`src/rtl/fetch_pkg.sv`:
```
// fetch_pkg
//   Shared definitions for the fetch stage: default widths, the 2-bit
//   branch-direction counter encoding, and helpers that derive BTB field
//   widths from the BTB depth.
package fetch_pkg;

  localparam int XLEN_DEF        = 32;
  localparam int BTB_ENTRIES_DEF = 16;

  // Direction counter: strongly/weakly not-taken, weakly/strongly taken.
  // Bit 1 is the predicted direction.
  typedef enum logic [1:0] {
    CNT_SNT = 2'b00,
    CNT_WNT = 2'b01,
    CNT_WT  = 2'b10,
    CNT_ST  = 2'b11
  } cnt_e;

  // Index width: PC word-address bits used to select a BTB entry.
  function automatic int btb_idx_w(input int entries);
    return $clog2(entries);
  endfunction

  // Tag width: everything above the index and the two byte-offset bits.
  function automatic int btb_tag_w(input int xlen, input int entries);
    return xlen - $clog2(entries) - 2;
  endfunction

endpackage

```
`src/rtl/instr_fetch_bp_btb.sv`:
```
// instr_fetch_bp_btb
//   Direct-mapped branch target buffer with a 2-bit saturating direction
//   counter per entry.
// Ports
//   clk, rst            clock, synchronous active-high reset (clears valid,
//                       counters to weakly not-taken)
//   lk_pc               lookup PC (current fetch)
//   lk_taken            lookup hit and counter predicts taken
//   lk_target           stored target of the indexed entry
//   up_valid            training request
//   up_pc/up_taken/up_target  resolved branch PC, direction and target
module instr_fetch_bp_btb
  import fetch_pkg::*;
#(
  parameter int XLEN        = XLEN_DEF,
  parameter int BTB_ENTRIES = BTB_ENTRIES_DEF
) (
  input  logic            clk,
  input  logic            rst,
  input  logic [XLEN-1:0] lk_pc,
  output logic            lk_taken,
  output logic [XLEN-1:0] lk_target,
  input  logic            up_valid,
  input  logic [XLEN-1:0] up_pc,
  input  logic            up_taken,
  input  logic [XLEN-1:0] up_target
);

  localparam int IDX   = btb_idx_w(BTB_ENTRIES);
  localparam int TAG_W = btb_tag_w(XLEN, BTB_ENTRIES);

  logic [BTB_ENTRIES-1:0] r_valid;
  cnt_e                   r_cnt [BTB_ENTRIES];
  logic [TAG_W-1:0]       r_tag [BTB_ENTRIES];
  logic [XLEN-1:0]        r_tgt [BTB_ENTRIES];

  logic [IDX-1:0]   w_lk_idx;
  logic [TAG_W-1:0] w_lk_tag;
  logic             w_lk_hit;
  logic [IDX-1:0]   w_up_idx;
  logic [TAG_W-1:0] w_up_tag;
  logic             w_up_hit;
  logic             w_alloc;
  logic             w_train;
  logic             w_wr_tgt;
  logic             w_unused_bits;

  function automatic cnt_e cnt_inc(input cnt_e c);
    case (c)
      CNT_SNT: return CNT_WNT;
      CNT_WNT: return CNT_WT;
      default: return CNT_ST;
    endcase
  endfunction

  function automatic cnt_e cnt_dec(input cnt_e c);
    case (c)
      CNT_ST:  return CNT_WT;
      CNT_WT:  return CNT_WNT;
      default: return CNT_SNT;
    endcase
  endfunction

  // Lookup reads the registered arrays directly, so a same-cycle update to
  // the same index is only visible from the next cycle on.
  assign w_lk_idx  = lk_pc[IDX+1:2];
  assign w_lk_tag  = lk_pc[XLEN-1:IDX+2];
  assign w_lk_hit  = r_valid[w_lk_idx] && (r_tag[w_lk_idx] == w_lk_tag);
  assign lk_taken  = w_lk_hit && r_cnt[w_lk_idx][1];
  assign lk_target = r_tgt[w_lk_idx];

  assign w_up_idx = up_pc[IDX+1:2];
  assign w_up_tag = up_pc[XLEN-1:IDX+2];
  assign w_up_hit = r_valid[w_up_idx] && (r_tag[w_up_idx] == w_up_tag);

  // A not-taken miss is dropped: allocating it would only evict something.
  assign w_alloc  = up_valid && !rst && !w_up_hit && up_taken;
  assign w_train  = up_valid && !rst && w_up_hit;
  assign w_wr_tgt = w_alloc || (w_train && up_taken);

  assign w_unused_bits = &{1'b0, lk_pc[1:0], up_pc[1:0], up_target[1:0]};

  always_ff @(posedge clk) begin
    if (rst) begin
      r_valid <= '0;
      for (int i = 0; i < BTB_ENTRIES; i++) r_cnt[i] <= CNT_WNT;
    end else if (w_alloc) begin
      r_valid[w_up_idx] <= 1'b1;
      r_cnt[w_up_idx]   <= CNT_WT;
    end else if (w_train) begin
      r_cnt[w_up_idx] <= up_taken ? cnt_inc(r_cnt[w_up_idx])
                                  : cnt_dec(r_cnt[w_up_idx]);
    end
  end

  // Tag/target storage carries no reset; valid bits gate their use.
  always_ff @(posedge clk) begin
    if (w_wr_tgt) r_tgt[w_up_idx] <= {up_target[XLEN-1:2], 2'b00};
    if (w_alloc)  r_tag[w_up_idx] <= w_up_tag;
  end

endmodule

```
`src/rtl/instr_fetch_bp.sv`:
```
// instr_fetch_bp
//   Fetch stage: owns the PC, drives the instruction-memory address and
//   predicts the next PC through an internal BTB.
// Ports
//   clk, rst                    clock, synchronous active-high reset
//   stall                       hold PC (decode not ready)
//   redirect_valid/redirect_pc  execute-stage correction (bits[1:0] dropped)
//   upd_valid/upd_pc/upd_taken/upd_target  BTB training from resolved branch
//   imem_addr, imem_rdata       instruction memory, same-cycle read
//   if_valid, if_pc, if_pc_4, if_instr      fetch result to decode
//   if_pred_taken, if_pred_pc   BTB prediction for the current PC
module instr_fetch_bp
  import fetch_pkg::*;
#(
  parameter int              XLEN        = XLEN_DEF,
  parameter logic [XLEN-1:0] RESET_PC    = '0,
  parameter int              BTB_ENTRIES = BTB_ENTRIES_DEF
) (
  input  logic            clk,
  input  logic            rst,
  input  logic            stall,
  input  logic            redirect_valid,
  input  logic [XLEN-1:0] redirect_pc,
  input  logic            upd_valid,
  input  logic [XLEN-1:0] upd_pc,
  input  logic            upd_taken,
  input  logic [XLEN-1:0] upd_target,
  output logic [XLEN-1:0] imem_addr,
  input  logic [XLEN-1:0] imem_rdata,
  output logic            if_valid,
  output logic [XLEN-1:0] if_pc,
  output logic [XLEN-1:0] if_pc_4,
  output logic [XLEN-1:0] if_instr,
  output logic            if_pred_taken,
  output logic [XLEN-1:0] if_pred_pc
);

  logic [XLEN-1:0] r_pc_p0;
  logic [XLEN-1:0] w_pc_4;
  logic [XLEN-1:0] w_next_pc;
  logic            w_pred_taken;
  logic [XLEN-1:0] w_pred_target;
  logic [XLEN-1:0] w_pred_pc;

  instr_fetch_bp_btb #(
    .XLEN        (XLEN),
    .BTB_ENTRIES (BTB_ENTRIES)
  ) u_btb (
    .clk       (clk),
    .rst       (rst),
    .lk_pc     (r_pc_p0),
    .lk_taken  (w_pred_taken),
    .lk_target (w_pred_target),
    .up_valid  (upd_valid),
    .up_pc     (upd_pc),
    .up_taken  (upd_taken),
    .up_target (upd_target)
  );

  // PC arithmetic wraps naturally at XLEN bits.
  assign w_pc_4    = r_pc_p0 + XLEN'(4);
  assign w_pred_pc = w_pred_taken ? w_pred_target : w_pc_4;

  always_comb begin
    w_next_pc = w_pred_pc;
    if (redirect_valid) w_next_pc = {redirect_pc[XLEN-1:2], 2'b00};
    else if (stall)     w_next_pc = r_pc_p0;
  end

  // Stage p0: PC register.
  always_ff @(posedge clk) begin
    if (rst) r_pc_p0 <= RESET_PC;
    else     r_pc_p0 <= w_next_pc;
  end

  // A redirect marks the instruction fetched this cycle as wrong-path.
  assign imem_addr     = r_pc_p0;
  assign if_valid      = !rst && !redirect_valid;
  assign if_pc         = r_pc_p0;
  assign if_pc_4       = w_pc_4;
  assign if_instr      = imem_rdata;
  assign if_pred_taken = w_pred_taken;
  assign if_pred_pc    = w_pred_pc;

endmodule

```
`config.mk`:
```
export PLATFORM = asap7
export DESIGN_NAME = instr_fetch_bp
export DESIGN_NICKNAME = d
export VERILOG_FILES = /design/src/rtl/fetch_pkg.sv /design/src/rtl/instr_fetch_bp_btb.sv /design/src/rtl/instr_fetch_bp.sv
export SDC_FILE = /design/constraint.sdc
export NUM_CORES = 1
export LEC_CHECK = 0
export ABC_AREA = 1
export BUFFER_PORTS_ARGS = -buffer_cell BUFx2_ASAP7_75t_R
export CAP_MARGIN = 20
export CORE_MARGIN = 1
export CORE_UTILIZATION = 40
export CORNER = WC
export CTS_CLUSTER_SIZE = 14
export DETAILED_ROUTE_END_ITERATION = 7
export MAX_ROUTING_LAYER = M5
export PLACE_DENSITY = 0.61
export SLEW_MARGIN = 20
export SYNTH_ARGS = -nofsm -noshare
export SYNTH_HDL_FRONTEND = slang
export SYNTH_SLANG_ARGS = --single-unit
```
`constraint.sdc`:
```
# times in ps, capacitances in fF
create_clock -name clk -period 865 [get_ports clk]
set_input_delay 0 -clock clk [delete_from_list [all_inputs] [get_ports clk]]
set_output_delay 0 -clock clk [all_outputs]
set_load 2 [all_outputs]
```
`asap7_excerpts/config.mk`:
```
# From asap7/config.mk (excerpt)
# A value set with ?= is a default, which the design's own settings replace.
export DONT_USE_CELLS          = *x1p*_ASAP7* *xp*_ASAP7*
export DONT_USE_CELLS          += SDF* ICG*
export MIN_ROUTING_LAYER       ?= M2
export MIN_CLK_ROUTING_LAYER   ?= M4
export MAX_ROUTING_LAYER       ?= M7
```
`asap7_excerpts/tech.lef`:
```
# From asap7/lef/asap7_tech_1x_201209.lef (excerpt)
LAYER M2
  TYPE ROUTING ;
  DIRECTION HORIZONTAL ;
  WIDTH 0.018 ;
  PITCH 0.045 0.036 ;
END M2
LAYER M3
  TYPE ROUTING ;
  DIRECTION VERTICAL ;
  PITCH 0.036 ;
  WIDTH 0.018 ;
END M3
LAYER M4
  TYPE ROUTING ;
  DIRECTION HORIZONTAL ;
  PITCH 0.048 ;
  WIDTH 0.024 ;
END M4
LAYER M5
  TYPE ROUTING ;
  DIRECTION VERTICAL ;
  PITCH 0.048 ;
  WIDTH 0.024 ;
END M5
LAYER M6
  TYPE ROUTING ;
  DIRECTION HORIZONTAL ;
  PITCH 0.064 ;
  WIDTH 0.032 ;
END M6
LAYER M7
  TYPE ROUTING ;
  DIRECTION VERTICAL ;
  PITCH 0.064 ;
  WIDTH 0.032 ;
  TYPE ROUTING ;
  DIRECTION VERTICAL ;
END M7
# From asap7/lef/asap7sc7p5t_28_R_1x_220121a.lef (excerpt)
SITE asap7sc7p5t
  CLASS CORE ;
  SIZE 0.054 BY 0.270 ;
END asap7sc7p5t
```
`asap7_excerpts/setRC.tcl`:
```
# From asap7/setRC.tcl (excerpt)
# Resistance in kohm and capacitance in fF, per um of wire. Final timing uses extracted values instead.
set_layer_rc -layer M2 -resistance 4.62311E-02 -capacitance 1.84542E-01
set_layer_rc -layer M3 -resistance 3.63251E-02 -capacitance 1.53955E-01
set_layer_rc -layer M4 -resistance 2.03083E-02 -capacitance 1.89434E-01
set_layer_rc -layer M5 -resistance 1.93005E-02 -capacitance 1.71593E-01
set_layer_rc -layer M6 -resistance 1.18619E-02 -capacitance 1.76146E-01
set_layer_rc -layer M7 -resistance 1.25311E-02 -capacitance 1.47030E-01
set_wire_rc -signal -resistance 3.23151E-02 -capacitance 1.73323E-01
set_wire_rc -clock -resistance 5.13971E-02 -capacitance 1.44549E-01
```
`asap7_excerpts/cells.lib`:
```
/* An excerpt, not the whole library; the values are those that the flow read. Cells: for some kinds
   of gate, the type with the most total area after synthesis (run 1). Some cells of the worst setup
   path after synthesis (run 1) are included. Some of that path's arcs have their delay table, in
   full. Further tables are examples, with their first few index points only. Units and nominal
   conditions, the same in each file, are given once. Everything else is left out. */
/* asap7/lib/NLDM/asap7sc7p5t_AO_RVT_SS_nldm_211120.lib.gz */
library (asap7sc7p5t_AO_RVT_SS_nldm_211120) {
  delay_model : table_lookup;
  capacitive_load_unit (1,ff);
  leakage_power_unit : "1pW";
  time_unit : "1ps";
  voltage_unit : "1V";
  nom_temperature : 100;
  nom_voltage : 0.63;
  operating_conditions (PVT_0P63V_100C) {
    process : 1;
    temperature : 100;
    voltage : 0.63;
  }
  lu_table_template (delay_template_7x7_x1) {
    variable_1 : input_net_transition;
    variable_2 : total_output_net_capacitance;
  }
  cell (AO21x1_ASAP7_75t_R) {
    area : 0.08748;
    leakage_power () {
      value : 1595.57;
    }
    pin (Y) {
      direction : output;
      function : "(A1 * A2) + (B)";
    }
    pin (A1) {
      direction : input;
      capacitance : 0.514506;
    }
    pin (A2) {
      direction : input;
      capacitance : 0.528252;
    }
    pin (B) {
      direction : input;
      capacitance : 0.529141;
    }
  }
  cell (AOI21x1_ASAP7_75t_R) {
    area : 0.11664;
    pin (Y) {
      direction : output;
      function : "(!A1 * !B) + (!A2 * !B)";
      timing () {
        related_pin : "A2";
        timing_sense : negative_unate;
        timing_type : combinational;
        cell_rise (delay_template_7x7_x1) {
          index_1 ("5, 10, 20, 40, 80, 160, 320");
          index_2 ("0.36, 0.72, 1.44, 2.88, 5.76, 11.52, 23.04");
          values ( \
            "12.5109, 14.838, 19.4455, 28.5967, 46.8341, 83.2848, 156.095", \
            "13.9075, 16.2542, 20.8773, 30.0598, 48.3105, 84.7338, 157.555", \
            "16.424, 18.8221, 23.4439, 32.6812, 50.951, 87.3792, 160.26", \
            "19.9613, 22.8421, 28.1972, 37.7186, 55.9967, 92.5412, 165.263", \
            "24.6821, 28.2825, 34.9589, 46.445, 66.3129, 102.806, 175.137", \
            "30.551, 35.4307, 43.721, 58.2718, 82.5245, 122.307, 196.061", \
            "38.846, 44.9548, 55.9164, 74.4732, 104.993, 154.73, 236.706" \
          );
        }
      }
    }
    pin (A1) {
      direction : input;
      capacitance : 1.02945;
    }
    pin (A2) {
      direction : input;
      capacitance : 0.885352;
    }
    pin (B) {
      direction : input;
      capacitance : 1.06635;
    }
  }
}
/* asap7/lib/NLDM/asap7sc7p5t_INVBUF_RVT_SS_nldm_220122.lib.gz */
library (asap7sc7p5t_INVBUF_RVT_SS_nldm_211120) {
  lu_table_template (delay_template_7x7_x1) {
    variable_1 : input_net_transition;
    variable_2 : total_output_net_capacitance;
  }
  cell (BUFx2_ASAP7_75t_R) {
    area : 0.0729;
    pin (Y) {
      direction : output;
      function : "A";
      timing () {
        related_pin : "A";
        timing_sense : positive_unate;
        timing_type : combinational;
        cell_fall (delay_template_7x7_x1) {
          index_1 ("5, 10, 20, 40, 80, 160, 320");
          index_2 ("1.44, 2.88, 5.76, 11.52, 23.04, 46.08, 92.16");
          values ( \
            "27.6902, 32.3373, 40.2369, 54.6986, 82.7959, 138.678, 250.223", \
            "29.3422, 33.9744, 41.8852, 56.3616, 84.4575, 140.361, 251.908", \
            "32.9584, 37.607, 45.5072, 60.0092, 88.1342, 144.035, 255.588", \
            "39.9892, 44.6455, 52.5143, 66.8659, 94.9252, 150.788, 262.339", \
            "51.0861, 56.051, 64.2226, 78.8034, 106.827, 162.144, 273.686", \
            "65.5947, 71.0918, 79.6918, 94.6481, 122.853, 178.479, 288.892", \
            "84.2326, 90.3932, 99.7744, 115.247, 143.56, 199.475, 310.949" \
          );
        }
      }
    }
    pin (A) {
      direction : input;
      capacitance : 0.5065;
    }
  }
}
/* asap7/lib/NLDM/asap7sc7p5t_OA_RVT_SS_nldm_211120.lib.gz */
library (asap7sc7p5t_OA_RVT_SS_nldm_211120) {
  cell (OAI21x1_ASAP7_75t_R) {
    area : 0.11664;
    leakage_power () {
      value : 1909.21;
    }
    pin (Y) {
      direction : output;
      function : "(!A1 * !A2) + (!B)";
    }
    pin (A1) {
      direction : input;
      capacitance : 1.02824;
    }
    pin (A2) {
      direction : input;
      capacitance : 0.874367;
    }
    pin (B) {
      direction : input;
      capacitance : 1.16756;
    }
  }
}
/* asap7/lib/NLDM/asap7sc7p5t_SEQ_RVT_SS_nldm_220123.lib */
library (asap7sc7p5t_SEQ_RVT_SS_nldm_220123) {
  power_lut_template (passive_power_template_7x1) {
    variable_1 : input_transition_time;
  }
  cell (DFFHQNx1_ASAP7_75t_R) {
    area : 0.2916;
    leakage_power () {
      value : 3148.24;
    }
    pin (QN) {
      direction : output;
      function : "IQN";
    }
    pin (CLK) {
      direction : input;
      capacitance : 0.446638;
      internal_power () {
        when : "(!D * !QN)";
        fall_power (passive_power_template_7x1) {
          index_1 ("5, 10");
          values ( \
            "0.451302, 0.449199" \
          );
        }
      }
    }
    pin (D) {
      direction : input;
      capacitance : 0.524726;
    }
    ff (IQN,IQNN) {
      clocked_on : "CLK";
      next_state : "!D";
    }
  }
}
/* asap7/lib/NLDM/asap7sc7p5t_SIMPLE_RVT_SS_nldm_211120.lib.gz */
library (asap7sc7p5t_SIMPLE_RVT_SS_nldm_211120) {
  power_lut_template (power_template_7x7_x1) {
    variable_1 : input_transition_time;
    variable_2 : total_output_net_capacitance;
  }
  cell (NOR2x1_ASAP7_75t_R) {
    area : 0.08748;
    leakage_power () {
      value : 1352.53;
    }
    pin (Y) {
      direction : output;
      function : "(!A * !B)";
      internal_power () {
        related_pin : "B";
        rise_power (power_template_7x7_x1) {
          index_1 ("5, 10, 20");
          index_2 ("0.72, 1.44, 2.88");
          values ( \
            "0.179063, 0.181669, 0.1831", \
            "0.174262, 0.177388, 0.180003", \
            "0.170389, 0.172932, 0.176836" \
          );
        }
      }
    }
    pin (A) {
      direction : input;
      capacitance : 0.940205;
    }
    pin (B) {
      direction : input;
      capacitance : 0.955654;
    }
  }
}
```
Cells and area after synthesis (run 1), for the excerpt's cell types
Instances and area
  DFFHQNx1: number 980, total area 285.768 µm²
  NOR2x1: number 1509, total area 132.007 µm²
  AO21x1: number 1442, total area 126.146 µm²
  AOI21x1: number 562, total area 65.552 µm²
  OAI21x1: number 469, total area 54.704 µm²
  BUFx2: number 490, total area 35.721 µm²
  other types (37): number 1712, total area 155.423 µm²
  all cells: number 7164, total area 855.321 µm²

Cell delays on the worst setup path before layout (run 1)
No wires, ideal clock.
Launch
  kind: register to register
  launch clock arrival: 0.0 ps
Arcs
  DFFHQNx1: timing arc CLK -> QN, edge in and out rise -> fall, input transition 0.0 ps, load 2.51 fF, arc delay 85.1 ps, output arrival 85.1 ps
  BUFx2: timing arc A -> Y, edge in and out fall -> fall, input transition 51.1 ps, load 6.64 fF, arc delay 58.0 ps, output arrival 143.1 ps
  NOR2x1: timing arc A -> Y, edge in and out fall -> rise, input transition 40.3 ps, load 5.41 fF, arc delay 53.9 ps, output arrival 197.0 ps
  NAND2x1: timing arc B -> Y, edge in and out rise -> fall, input transition 89.5 ps, load 1.80 fF, arc delay 33.4 ps, output arrival 230.3 ps
  NOR2x1: timing arc B -> Y, edge in and out fall -> rise, input transition 39.0 ps, load 1.71 fF, arc delay 28.4 ps, output arrival 258.8 ps
  NAND2x1: timing arc B -> Y, edge in and out rise -> fall, input transition 37.0 ps, load 1.80 fF, arc delay 23.8 ps, output arrival 282.5 ps
  NOR2x1: timing arc B -> Y, edge in and out fall -> rise, input transition 31.9 ps, load 2.37 fF, arc delay 30.9 ps, output arrival 313.5 ps
  AND4x1: timing arc A -> Y, edge in and out rise -> rise, input transition 47.2 ps, load 3.84 fF, arc delay 74.0 ps, output arrival 387.5 ps
  NAND2x1: timing arc B -> Y, edge in and out rise -> fall, input transition 67.0 ps, load 1.80 fF, arc delay 29.8 ps, output arrival 417.3 ps
  NOR2x1: timing arc B -> Y, edge in and out fall -> rise, input transition 34.2 ps, load 4.05 fF, arc delay 42.6 ps, output arrival 459.8 ps
  NAND2x1: timing arc B -> Y, edge in and out rise -> fall, input transition 65.8 ps, load 1.07 fF, arc delay 23.9 ps, output arrival 483.7 ps
  BUFx3: timing arc A -> Y, edge in and out fall -> fall, input transition 27.2 ps, load 9.16 fF, arc delay 47.5 ps, output arrival 531.2 ps
  OAI21x1: timing arc A2 -> Y, edge in and out fall -> rise, input transition 37.3 ps, load 1.17 fF, arc delay 25.7 ps, output arrival 556.9 ps
  OAI21x1: timing arc B -> Y, edge in and out rise -> fall, input transition 39.7 ps, load 1.64 fF, arc delay 26.5 ps, output arrival 583.5 ps
  AOI21x1: timing arc B -> Y, edge in and out fall -> rise, input transition 30.4 ps, load 1.03 fF, arc delay 24.4 ps, output arrival 607.8 ps
  OAI21x1: timing arc A1 -> Y, edge in and out rise -> fall, input transition 32.5 ps, load 0.88 fF, arc delay 17.5 ps, output arrival 625.3 ps
  AOI21x1: timing arc A2 -> Y, edge in and out fall -> rise, input transition 27.6 ps, load 0.52 fF, arc delay 18.9 ps, output arrival 644.3 ps
At the end point
  arrival: 644.3 ps
  required time: 835.1 ps
  setup slack: 190.9 ps

==> metrics.md, run 1 <==
| Metric | Value |
|---|---|
| Status | `finished with violations` |
| Failing checks | `negative setup slack` |
| Hold_ws | `between 0.04 and 0.05 ps` |
| Fmax | `1.11 GHz` |
| Hold Path Sink | `if_instr[0]` |
| Core box area | `0.00212 mm²` |
| Mapped Nets | `7298` |
| Fin util | `0.442` |
| TritonCTS clock tree | `built` |
| Initial Util | `0.404` |
| Critical Path Source Type | `flip-flop` |
| DR pass1 iterations | `7` |
| Share of cells above drive strength 1 | `0.192` |
| Clk pin slew, worst setup/hold paths | `18 ps` |
| Final setup viols | `33` |
| Crit path time final | `between 900 and 1000 ps` |
| Seq/Total Area, Yosys | `0.334` |
| Ys async rst share | `0` |
| Routed length per instance | `3.16 µm` |
| Synthesized area per cell | `0.119 µm²` |
| Syn Inst Count | `between 7000 and 8000` |
| Mean number of vias per cell | `roughly 8` |
| Cell Area, Synth | `855 µm²` |
| Compound-Gate Fraction of Synth Area | `0.321` |
| DRC violations left | `0` |
| Final wirelength | `25200 µm` |
| CP Class | `reg2out` |
| Largest fanout of any net on the critical path | `22` |
| Setup slack, reg-to-reg | `18 ps` |
| Power, Total | `around 3.7 mW` |
| Slew @ Worst Pin | `244 ps` |
| Dpl cells | `7419` |
| FILL cells | `10331` |
| First-pass GRT wire length | `35800 µm` |
| DRT antenna net count | `0` |
| Non-Filler Instances | `8000` |
| Worst slew margin | `0.236` |
| Top FF cell, synth | `DFFHQNx1` |
| H-tree Lvls | `3` |
| Fraction of the mapped netlist area in adder cells | `0.000307` |
| DRT M2 WL | `9870 µm` |
| Area after DPL | `854 µm²` |
| Max Cap Viol | `0` |
| Final estimated routing congestion in global placement | `0.642` |
| Final HPWL from detailed placement | `16100 µm` |
| # diodes | `0` |
| Die H | `48.2 µm` |
| Die Area | `roughly 0.0023 mm²` |
| Setup TNS Final | `-943 ps` |
| Final nets | `7688` |
| Clock Latency Late Sink | `138 ps` |
| M3 wire length | `12000 µm` |
| Unrepaired setup endpoints after global routing | `yes` |
| Synthesis-to-finish area growth | `9.52%` |
| Chip width | `~48 µm` |
| Tot GR Track Use | `0.164` |
| Rows | `170` |
| Crit path capture type | `output pin` |
| Pwr Density | `3940 mW/mm²` |
| Leading cell types in the layout, fill and taps excluded | `1507 x NOR2x1, 1442 x AO21x1, 976 x DFFHQNx1` |
| Min-Delay Startpoint | `imem_rdata[0]` |
| Data arrival, critical path | `904 ps` |
| Largest net degree at the start of global routing | `80` |
| Clock Skew | `between 15 and 20 ps` |
| Final Slew Violations | `0` |
| Clock sink count | `980` |
| Leakage dissipation | `around 11000 nW` |
| Post-synthesis xor/xnor area fraction | `0.00544` |
| Iter 0 DRT Violations | `1104` |
| Post-route design area | `about 940 µm²` |
| Top Ports | `296` |
| FF+latch count, synth | `slightly below 1000` |
| M4 Wirelength | `between 2000 and 3000 µm` |
| Hold Path Class | `in2out` |
| Pre-CTS setup slack | `35.5 ps` |
| Critical Path RT | `865 ps` |
| Cts bufs inserted | `79` |
| Worst r2r dst | `if_pc[1]$_SDFFE_PP0N_` |
| GRT overflow | `0` |
| Post-synthesis cell type count | `between 40 and 50` |
| Vias in the first global route | `roughly 56000` |
| Clock Path Buffers | `3` |
| Most common cell after layout, fill and taps aside | `NOR2x1` |
| Setup WS post-layout | `-39.0 ps` |
| WHS Path Cells | `0` |
| Largest family of logic cells by synthesized area | `compound AO/OA/AOI/OAI gates` |
| # port buffers | `225` |
| Worst-case reg-to-reg path depth | `24` |
| Ys Warns | `1` |
| Peak VDD IR | `2010 µV` |
| Final hold vios | `0` |
| Tcrit/Tclk final | `1.05` |
| DR vias | `~65000` |
| Root buf cell | `BUFx16f` |
| Simple-gate share of the synthesized area | `0.245` |
sequential cells by signal (all words and copies together), names as in the netlist, named ones only:
signal         flops
if_pc             32
u_btb.r_cnt       32
u_btb.r_tag      416
u_btb.r_tgt      480
u_btb.r_valid     16
synth_stat cells (4+ instances only):
cell type	instances	area share
AND2x2	113	0.012
AND2x4	6	0.0010
AND2x6	8	0.0016
AND3x1	47	0.0048
AO21x1	1442	0.15
AO21x2	4	0.00048
AOI21x1	562	0.077
AOI22x1	66	0.011
BUFx12f	37	0.011
BUFx2	490	0.042
BUFx3	65	0.0066
BUFx4	11	0.0013
BUFx4f	18	0.0025
BUFx5	16	0.0022
BUFx6f	25	0.0043
DFFHQNx1	980	0.33
INVx1	458	0.023
INVx2	10	0.00068
NAND2x1	439	0.045
NAND3x1	41	0.0077
NOR2x1	1509	0.15
NOR3x1	39	0.0073
OA21x2	154	0.018
OAI21x1	469	0.064
OAI22x1	7	0.0012
OR2x2	24	0.0025
OR3x1	68	0.0070
XOR2x2	26	0.0049
worst max-delay path by stage:
stage	startpoint	end	slack, ps	depth (start not counted)
2_1_floorplan	if_pc[2]$_SDFFE_PP0P_	if_pc[24]$_SDFFE_PP0P_	191	16
3_3_place_gp	flip-flop	if_pred_pc[16]	30	17
6_report	flip-flop	if_pred_pc[28]	-39	21
5_1_grt	flip-flop	if_pred_pc[28]	-77	21
4_1_cts	flip-flop	if_pred_pc[11]	-34	12
3_5_place_dp	flip-flop	if_pred_pc[5]	35	17
logic make-up (layout without fill, tap and decap cells):
family                   Yosys count  in the layout
AO/OA/AOI/OAI                   2714           2714
AND/OR/NAND/NOR                 2307           2307
buffers and inverters           1132           1542
flip-flops                       980            980
XOR/XNOR                          29             29
adder cells (fa/ha/maj)            2              2
where the power goes:
part / internal [mW] / leakage [nW] / switching [mW] / total (mW)
clock: 0.726 / 816 / 0.422 / 1.15
sequential: 1.39 / 3170 / 0.184 / 1.57
combinational: 0.492 / 7070 / 0.465 / 0.965
metal layers:
layer  track usage  up-vias  share of wire
M4          0.0322      467           0.11
M1               -    24172              -
M7               -        -              0
M5          0.0165        0          0.021
M2           0.310    36201           0.39
M6               -        0              0
M3           0.255     4122           0.47
critical path: stages (launching register included):
cell	delay, ps
DFFHQNx3	110
BUFx12f	42
INVx8	24
BUFx12f	36
BUFx3	52
OA21x2	37
AOI21x1	16
AOI21x1	22
NAND2x1	28
INVx1	21
OAI21x1	17
NAND2x1	25
NOR2x1	23
NAND2x1	25
NOR2x1	27
NAND2x2	32
BUFx6f	39
NOR2x2	20
INVx3	28
BUFx12f	32
AO21x1	36
BUFx3	30
cell type report:
type	instances	area, µm²	share of cell area
timing repair buffer	969	89.6	0.0957
tap	426	12.4	0.0133
timing repair inverter	2	0.190	0.000202
inverter	470	21.4	0.0229
clock buffer	95	35.0	0.0374
multi-input combinational	5052	489	0.522
clock inverter	6	2.74	0.00293
sequential	980	286	0.305
timing repair:
| item | CTS | global route |
|---|---|---|
| setup buffers | 32 | 12 |
| endpoints found under the hold margin | 944 | 0 |
| pin swaps | 23 | 10 |
| gates cloned | 17 | 2 |
| hold buffers | 413 | 0 |
| setup endpoints to repair | 40 | 40 |
Power figures use the tool's default switching activity.
==> inputs of run 2 (changes only) <==
--- a/config.mk
+++ b/config.mk
@@ -14,7 +14,6 @@
 export CTS_CLUSTER_SIZE = 14
 export DETAILED_ROUTE_END_ITERATION = 7
 export MAX_ROUTING_LAYER = M5
-export PLACE_DENSITY = 0.61
 export SLEW_MARGIN = 20
 export SYNTH_ARGS = -nofsm -noshare
 export SYNTH_HDL_FRONTEND = slang
==> run 2 against run 1 <==
- the run still ends with negative setup slack unresolved
- clock power hardly changed
- sequential power about the same
- global-route usage up 0.065 points
- largest cell class unchanged
- setup slack got worse by 43 ps
- combinational power is 0.4% lower
- die area unchanged
==> metrics.md, run 2 (synthesis gave the netlist of run 1 again) <==
| Metric | Value |
|---|---|
| Int Pwr | `2.60 mW (about the same)` |
| Setup TNS Final | `-2291 ps (-1348 ps)` |
| Most common cell after layout, fill and taps aside | `NOR2x1` |
| Clock Skew | `14.7 ps (-0.544 ps)` |
| Biggest regs | `u_btb.r_tgt: 480 flops, u_btb.r_tag: 416 flops` |
| DRT antenna net count | `0 (unchanged)` |
| M3 wire length | `12100 µm (+0.66%)` |
| Clock Latency Late Sink | `138 ps (about the same)` |
| FILL cells | `10367 (+0.35%)` |
| Final Slew Violations | `0 (unchanged)` |
| Vias in the first global route | `56079 (+0.44%)` |
| Clock sink count | `980 (unchanged)` |
| Critical Path Source Type | `flip-flop` |
| Share of cells above drive strength 1 | `0.192 (about the same)` |
| Crit path time final | `947 ps (+42.6 ps)` |
| Power, Total | `3.68 mW (-0.22%)` |
| First-pass GRT wire length | `35900 µm (+0.36%)` |
| P_sw | `1.06 mW (-0.74%)` |
| Seq pwr share | `0.428 (about the same)` |
| Tot GR Track Use | `0.165 (+0.000649)` |
| Max Cap Viol | `0 (unchanged)` |
| Iter 0 DRT Violations | `1114 (+0.91%)` |
| Final HPWL from detailed placement | `16300 µm (+1.5%)` |
| Worst r2r dst | `if_pc[1]$_SDFFE_PP0N_` |
| GRT overflow | `0 (unchanged)` |
| Leakage dissipation | `10900 nW (-1.1%)` |
| Worst-case reg-to-reg path depth | `21 (-13%)` |
| Critical Path RT | `865 ps (about the same)` |
| Final nets | `7644 (-0.57%)` |
| Final setup viols | `33 (unchanged)` |
| Max incr delay on CP | `112 ps (about the same)` |
| Largest fanout of any net on the critical path | `8 (-64%)` |
| Worst slew margin | `0.174 (-0.0625)` |
| # port buffers | `225 (unchanged)` |
| Pwr Density | `3940 mW/mm² (about the same)` |
| H-tree Lvls | `3 (unchanged)` |
| TritonCTS clock tree | `built` |
| Fmax | `1.06 GHz (-4.5%)` |
| Routed length per instance | `3.19 µm (+0.99%)` |
| Biggest register | `u_btb.r_tgt` |
| Part of the power in combinational logic | `0.261 (about the same)` |
| Tcrit/Tclk final | `1.09 (+0.0492)` |
| DRT M2 WL | `9840 µm (-0.33%)` |
| Cells along the critical path | `BUFx6f, BUFx16f, BUFx12f, BUFx12f, AND2x4, INVx2, AOI21x1, INVx1, OAI21x1, NOR2x1, INVx2, NAND3x1, NAND2x1, NOR2x1, NAND2x1, NOR2x1, NAND2x2, BUFx6f, NOR2x2, INVx5, BUFx12f, AO21x1, BUFx3` |
| Final hold vios | `0 (unchanged)` |
| M4 Wirelength | `2790 µm (-2.4%)` |
| Slew @ Worst Pin | `264 ps (+20.0 ps)` |
| Rows | `170 (unchanged)` |
| Data arrival, critical path | `947 ps (+43 ps)` |
| Unrepaired setup endpoints after global routing | `yes` |
| Setup slack, reg-to-reg | `16 ps (-2 ps)` |
| Die H | `48.2 µm (unchanged)` |
| CP Class | `reg2out` |
| WHS Path Cells | `0 (unchanged)` |
| # diodes | `0 (unchanged)` |
| Initial Util | `0.404 (unchanged)` |
| Hold Path Sink | `if_instr[0]` |
| Clk pwr share | `0.311 (about the same)` |
| Max FFs per register | `480 (unchanged)` |
| Top Ports | `296 (unchanged)` |
| Final wirelength | `25400 µm (+0.41%)` |
| Root buf cell | `BUFx16f` |
| Die Area | `0.00233 mm² (unchanged)` |
| Clock Path Buffers | `3 (unchanged)` |
| Largest net degree at the start of global routing | `86 (+7.5%)` |
| Cts bufs inserted | `79 (unchanged)` |
| Hold Path Class | `in2out` |
| DR pass1 iterations | `6 (-1)` |
| Leading cell types in the layout, fill and taps excluded | `1502 x NOR2x1, 1442 x AO21x1, 975 x DFFHQNx1` |
| Setup WS post-layout | `-81.6 ps (-42.6 ps)` |
| Min-Delay Startpoint | `imem_rdata[0]` |
| Switching share of power | `0.289 (-0.00151)` |
| Core box area | `0.00212 mm² (unchanged)` |
| Status | `finished with violations` |
| Peak VDD IR | `1900 µV (-5.2%)` |
| Synthesis-to-finish area growth | `9.27%` |
| Final estimated routing congestion in global placement | `0.649 (+1.1%)` |
| Failing checks | `negative setup slack` |
| Chip width | `48.2 µm (unchanged)` |
| DRC violations left | `0 (unchanged)` |
| Hold_ws | `0.0401 ps (-0.00000300 ps)` |
| CP delay by family, top | `buffers and inverters` |
| Crit path max-delay cell type | `DFFHQNx3` |
| Clk pin slew, worst setup/hold paths | `18 ps (about the same)` |
| Mean number of vias per cell | `8.14 (+0.19%)` |
| Crit path capture type | `output pin` |
| DR vias | `64710 (-0.39%)` |
| Worst Path Buf+Inv | `11 (+2)` |
==> run 2: per-stage QoR <==
stage,area (µm²),util,worst slack (ps),cells
after global routing,935,0.441,-96.9,7954
after global placement,851,0.402,-16.8,7394
after CTS,930,0.439,-73.2,7933
final,935,0.441,-81.6,7954
after floorplan,855,-,191,7164
after detailed placement,851,0.402,-14.6,7394
==> run 2: worst max path at each step <==
stage / startpoint / endpoint / cells past startpoint
final: flip-flop / if_pred_pc[5] / 23
after global routing: flip-flop / if_pred_pc[3] / 23
after CTS: flip-flop / if_pred_pc[5] / 20
after detailed placement: flip-flop / if_pred_pc[4] / 17
after global placement: flip-flop / if_pred_pc[4] / 18
after floorplan: if_pc[2]$_SDFFE_PP0P_ / if_pc[24]$_SDFFE_PP0P_ / 16
==> run 2: layout make-up <==
class / count / area, µm² / share of cell area
Tap cell: 426 / 12.4 / 0.0133
Timing Repair Buffer: 925 / 84.0 / 0.0899
Timing Repair inverter: 2 / 0.190 / 0.000203
Multi-Input combinational cell: 5052 / 494 / 0.528
Clock buffer: 95 / 35.4 / 0.0379
Clock inverter: 4 / 1.81 / 0.00193
Sequential cell: 980 / 286 / 0.306
Inverter: 470 / 21.4 / 0.0229
==> run 2: metal layers <==
metal | up-vias | share of wire | global-route usage
M7 | - | 0 | -
M6 | 0 | 0 | -
M5 | 0 | 0.026 | 0.0218
M4 | 485 | 0.11 | 0.0344
M3 | 4000 | 0.48 | 0.254
M2 | 36172 | 0.39 | 0.306
M1 | 24053 | - | -
==> run 2: power groups by stage <==
stage | clock network (mW) | registers, mW | logic, mW
after floorplan | 0 | 1.58 | 0.810
after global placement | 0 | 1.60 | 0.893
after detailed placement | 0 | 1.60 | 0.900
after CTS | 1.15 | 1.57 | 0.949
after global routing | 1.18 | 1.59 | 1.01
final | 1.14 | 1.57 | 0.961
==> run 2: worst reg2reg max path, stage by stage, from the launching register on <==
cell      delay (ps)
DFFHQNx3         112
BUFx6f            45
BUFx10            49
BUFx12f           37
AO21x1            36
AO21x1            36
NAND2x1           19
NAND2x1           26
NAND2x1           42
NAND2x1           23
NAND2x1           21
NOR2x1            26
NAND2x1           37
NOR2x1            36
NAND2x2           37
BUFx3             41
NOR2x2            25
INVx5             38
BUFx12f           44
BUFx2             44
OAI21x1           33
NOR2x1            19
==> run 2: repair_timing <==
item | in CTS | in global routing
hold buffers | 398 | 0
endpoints found under the hold margin | 943 | 0
setup buffers | 34 | 14
cloned | 9 | 4
endpoints found under the setup margin | 49 | 57
pin swaps | 52 | 37
==> inputs of run 3 (changes only) <==
--- a/config.mk
+++ b/config.mk
@@ -5,11 +5,10 @@
 export SDC_FILE = /design/constraint.sdc
 export NUM_CORES = 1
 export LEC_CHECK = 0
-export ABC_AREA = 1
 export BUFFER_PORTS_ARGS = -buffer_cell BUFx2_ASAP7_75t_R
 export CAP_MARGIN = 20
 export CORE_MARGIN = 1
-export CORE_UTILIZATION = 40
+export CORE_UTILIZATION = 25
 export CORNER = WC
 export CTS_CLUSTER_SIZE = 14
 export DETAILED_ROUTE_END_ITERATION = 7
==> run 3 against run 2 <==
- the flow still finishes with violations (negative setup slack)
- cell count shrank 6.3%
- sequential power shrank 6%
- count of clock-buffer cells in the layout grew 5
- synthesized cell count shrank 8.3%
- global-route usage shrank 4.5 points
- sequential share of layout area grew 2.8 points
- first-iteration DRC count grew 71%
- die area grew 43%
- clock skew grew 2.3 ps
- critical path type unchanged
- register-to-register slack lost 22 ps
- routed wire length grew 6.1%
==> metrics.md, run 3 <==
| Metric | Value |
|---|---|
| Synthesis-to-finish area growth | `10.7%` |
| Vias in the first global route | `53060 (-5.4%)` |
| Die Area | `0.00332 mm² (+43%)` |
| Post-synthesis cell type count | `40 (-7.0%)` |
| Rows | `205 (+21%)` |
| Final Slew Violations | `0 (unchanged)` |
| Final nets | `6948 (-9.1%)` |
| Biggest register | `u_btb.r_tgt` |
| Top cells by count, synth | `994 x AO21x1, 980 x DFFHQNx1, 667 x INVx1` |
| Largest fanout of any net on the critical path | `11 (+3)` |
| Top Ports | `296 (unchanged)` |
| Tot GR Track Use | `0.120 (-0.0446)` |
| Cts bufs inserted | `80 (+1.3%)` |
| Largest area contributor in the netlist | `DFFHQNx1` |
| Crit path time final | `968 ps (+21.3 ps)` |
| Clk pin slew, worst setup/hold paths | `19 ps (about the same)` |
| Biggest regs | `u_btb.r_tgt: 480 flops, u_btb.r_tag: 416 flops` |
| First-pass GRT wire length | `36800 µm (+2.4%)` |
| FILL cells | `13249 (+28%)` |
| Initial Util | `0.252 (-0.152)` |
| Root buf cell | `BUFx16f` |
| Mapped Nets | `6703 (-8.2%)` |
| Critical Path RT | `865 ps (about the same)` |
| Leading cell types in the layout, fill and taps excluded | `994 x AO21x1, 974 x DFFHQNx1, 673 x BUFx2` |
| Final estimated routing congestion in global placement | `0.678 (+4.4%)` |
| Top-area cell type share of the netlist area | `0.369 (+0.0348)` |
| CP Class | `reg2out` |
| DRC violations left | `0 (unchanged)` |
| Setup WS post-layout | `-103 ps (-21.3 ps)` |
| Hold Path Class | `in2out` |
| Peak VDD IR | `2010 µV (+5.7%)` |
| # diodes | `0 (unchanged)` |
| Final HPWL from detailed placement | `17400 µm (+6.9%)` |
| H-tree Lvls | `3 (unchanged)` |
| M3 global-route usage | `0.191 (-0.0627)` |
| Max FFs per register | `480 (unchanged)` |
| Ranking of synthesized cells by area | `DFFHQNx1 37%, AO21x1 11%, OA211x2 9.4%` |
| Final setup viols | `36 (+9.1%)` |
| Status | `finished with violations` |
| TritonCTS clock tree | `built` |
| Fmax | `1.03 GHz (-2.2%)` |
| Critical Path Source Type | `flip-flop` |
| Iter 0 DRT Violations | `1905 (+71%)` |
| Largest net degree at the start of global routing | `95 (+10%)` |
| Worst slew margin | `0.191 (+0.0178)` |
| Pre-CTS setup slack | `-16.0 ps (-1.33 ps)` |
| Min-Delay Startpoint | `imem_rdata[12]` |
| Seq/Total Area, Yosys | `0.369 (+0.0348)` |
| Routed length per instance | `3.61 µm (+13%)` |
| Most Crowded Layer GR | `M2` |
| Core box area | `0.00308 mm² (+45%)` |
| Clock Latency Late Sink | `136 ps (-2 ps)` |
| Die H | `57.7 µm (+20%)` |
| Failing checks | `negative setup slack` |
| Chip width | `57.7 µm (+20%)` |
| Clock Path Buffers | `3 (unchanged)` |
| DR vias | `64000 (-1.1%)` |
| Most common cell after layout, fill and taps aside | `AO21x1` |
| Final wirelength | `26900 µm (+6.1%)` |
| Leakage dissipation | `10600 nW (-3.2%)` |
| Clock Skew | `17.0 ps (+2.32 ps)` |
| Crit path capture type | `output pin` |
| DRT antenna net count | `0 (unchanged)` |
| Setup TNS Final | `-3076 ps (-785 ps)` |
| Power, Total | `3.41 mW (-7.3%)` |
| Ys async rst share | `0 (unchanged)` |
| Top FF cell, synth | `DFFHQNx1` |
| Pwr Density | `3980 mW/mm² (+1.1%)` |
| Final hold vios | `0 (unchanged)` |
| Mean number of vias per cell | `8.58 (+5.5%)` |
| Unrepaired setup endpoints after global routing | `yes` |
| FF+latch count, synth | `980 (unchanged)` |
| Data arrival, critical path | `968 ps (+21 ps)` |
| GRT overflow | `0 (unchanged)` |
| GRT M2 Usage | `0.218 (-0.0878)` |
| Ys Warns | `1 (unchanged)` |
| Share of cells above drive strength 1 | `0.291 (+0.0999)` |
| Cell Area, Synth | `775 µm² (-9.4%)` |
| Syn Inst Count | `6569 (-8.3%)` |
| DR pass1 iterations | `5 (-1)` |
| Clock sink count | `980 (unchanged)` |
| Most frequent cell after synthesis | `AO21x1` |
| Synthesized area per cell | `0.118 µm² (-1.2%)` |
| M4 Usage GRT | `0.0234 (-0.0110)` |
| # port buffers | `225 (unchanged)` |
| Max Cap Viol | `0 (unchanged)` |
| Tcrit/Tclk final | `1.12 (+0.0246)` |
| Slew @ Worst Pin | `259 ps (-5.68 ps)` |
[run 3: report_power, final]
| part | internal, mW | switching (mW) | leakage (nW) |
|---|---|---|---|
| registers | 1.34 | 0.132 | 2990 |
| clock network | 0.743 | 0.417 | 828 |
| logic | 0.425 | 0.343 | 6770 |
| total | 2.51 | 0.892 | 10600 |
[run 3: layout make-up]
class,instances,area [µm²],share of cell area
Timing Repair Buffer,887,80.2,0.0935
Clock buffer,100,36.1,0.0421
Clock inverter,6,2.14,0.00250
Inverter,669,29.8,0.0347
Tap cell,617,18.0,0.0210
Sequential cell,980,286,0.333
Multi-Input combinational cell,4196,405,0.473
[run 3: final timing paths]
kind / endpoint / slack, ps / depth (start not counted)
worst max-delay path: if_pred_pc[16] / -103 / 14
worst max register to register: if_pc[5]$_SDFFE_PP0P_ / -6 / 14
worst min-delay path: if_instr[12] / 0.04 / 0
worst min register to register: u_btb.r_valid[8]$_SDFFE_PP0P_ / 80 / 1
[run 3: cell families after synthesis]
| logic type | after synthesis | share of synthesized area |
|---|---|---|
| simple gates | 2199 | 0.252 |
| fa+ha+maj | 2 | 0.000339 |
| flops | 980 | 0.369 |
| xor+xnor | 42 | 0.00877 |
| compound gates | 1953 | 0.261 |
| buf+inv | 1393 | 0.109 |
[run 3: through the flow]
step | util | cells | cell area, µm² | hold WS [ps]
final | 0.278 | 7455 | 857 | 0.0406
after global routing | 0.278 | 7455 | 857 | 0.0211
after CTS | 0.278 | 7448 | 854 | 0.0472
after detailed placement | 0.255 | 6991 | 786 | 0.0472
after global placement | 0.255 | 6987 | 785 | 0.0472
after floorplan | - | 6569 | 775 | 12.7
[run 3: critical path, stage by stage (launching register included)]
cell	delay [ps]
DFFHQNx3	117
BUFx12f	42
INVx4	15
BUFx3	51
NAND2x1	28
OA33x2	67
AND3x1	32
OR4x1	64
OR4x1	58
OR5x1	99
OR2x6	64
BUFx6f	41
OR4x1	63
AND2x2	39
BUFx2	36
[run 3: repair_timing]
item                       4_1_cts  5_1_grt
hold buffers                   320        0
gates resized for setup         79       38
gates cloned                    10        0
hold endpoints to repair       957        0
pin swaps                       27        7
setup endpoints to repair       53       38
setup buffers                   22        4
[run 3: routing by layer]
metal / part of all wire / wire [µm] / vias to the layer above
M1: - / - / 22617
M2: 0.36 / 9800 / 35432
M3: 0.48 / 13000 / 5360
M4: 0.13 / 3370 / 591
M5: 0.026 / 709 / 0
M6: 0 / 0 / 0
M7: 0 / 0 / -
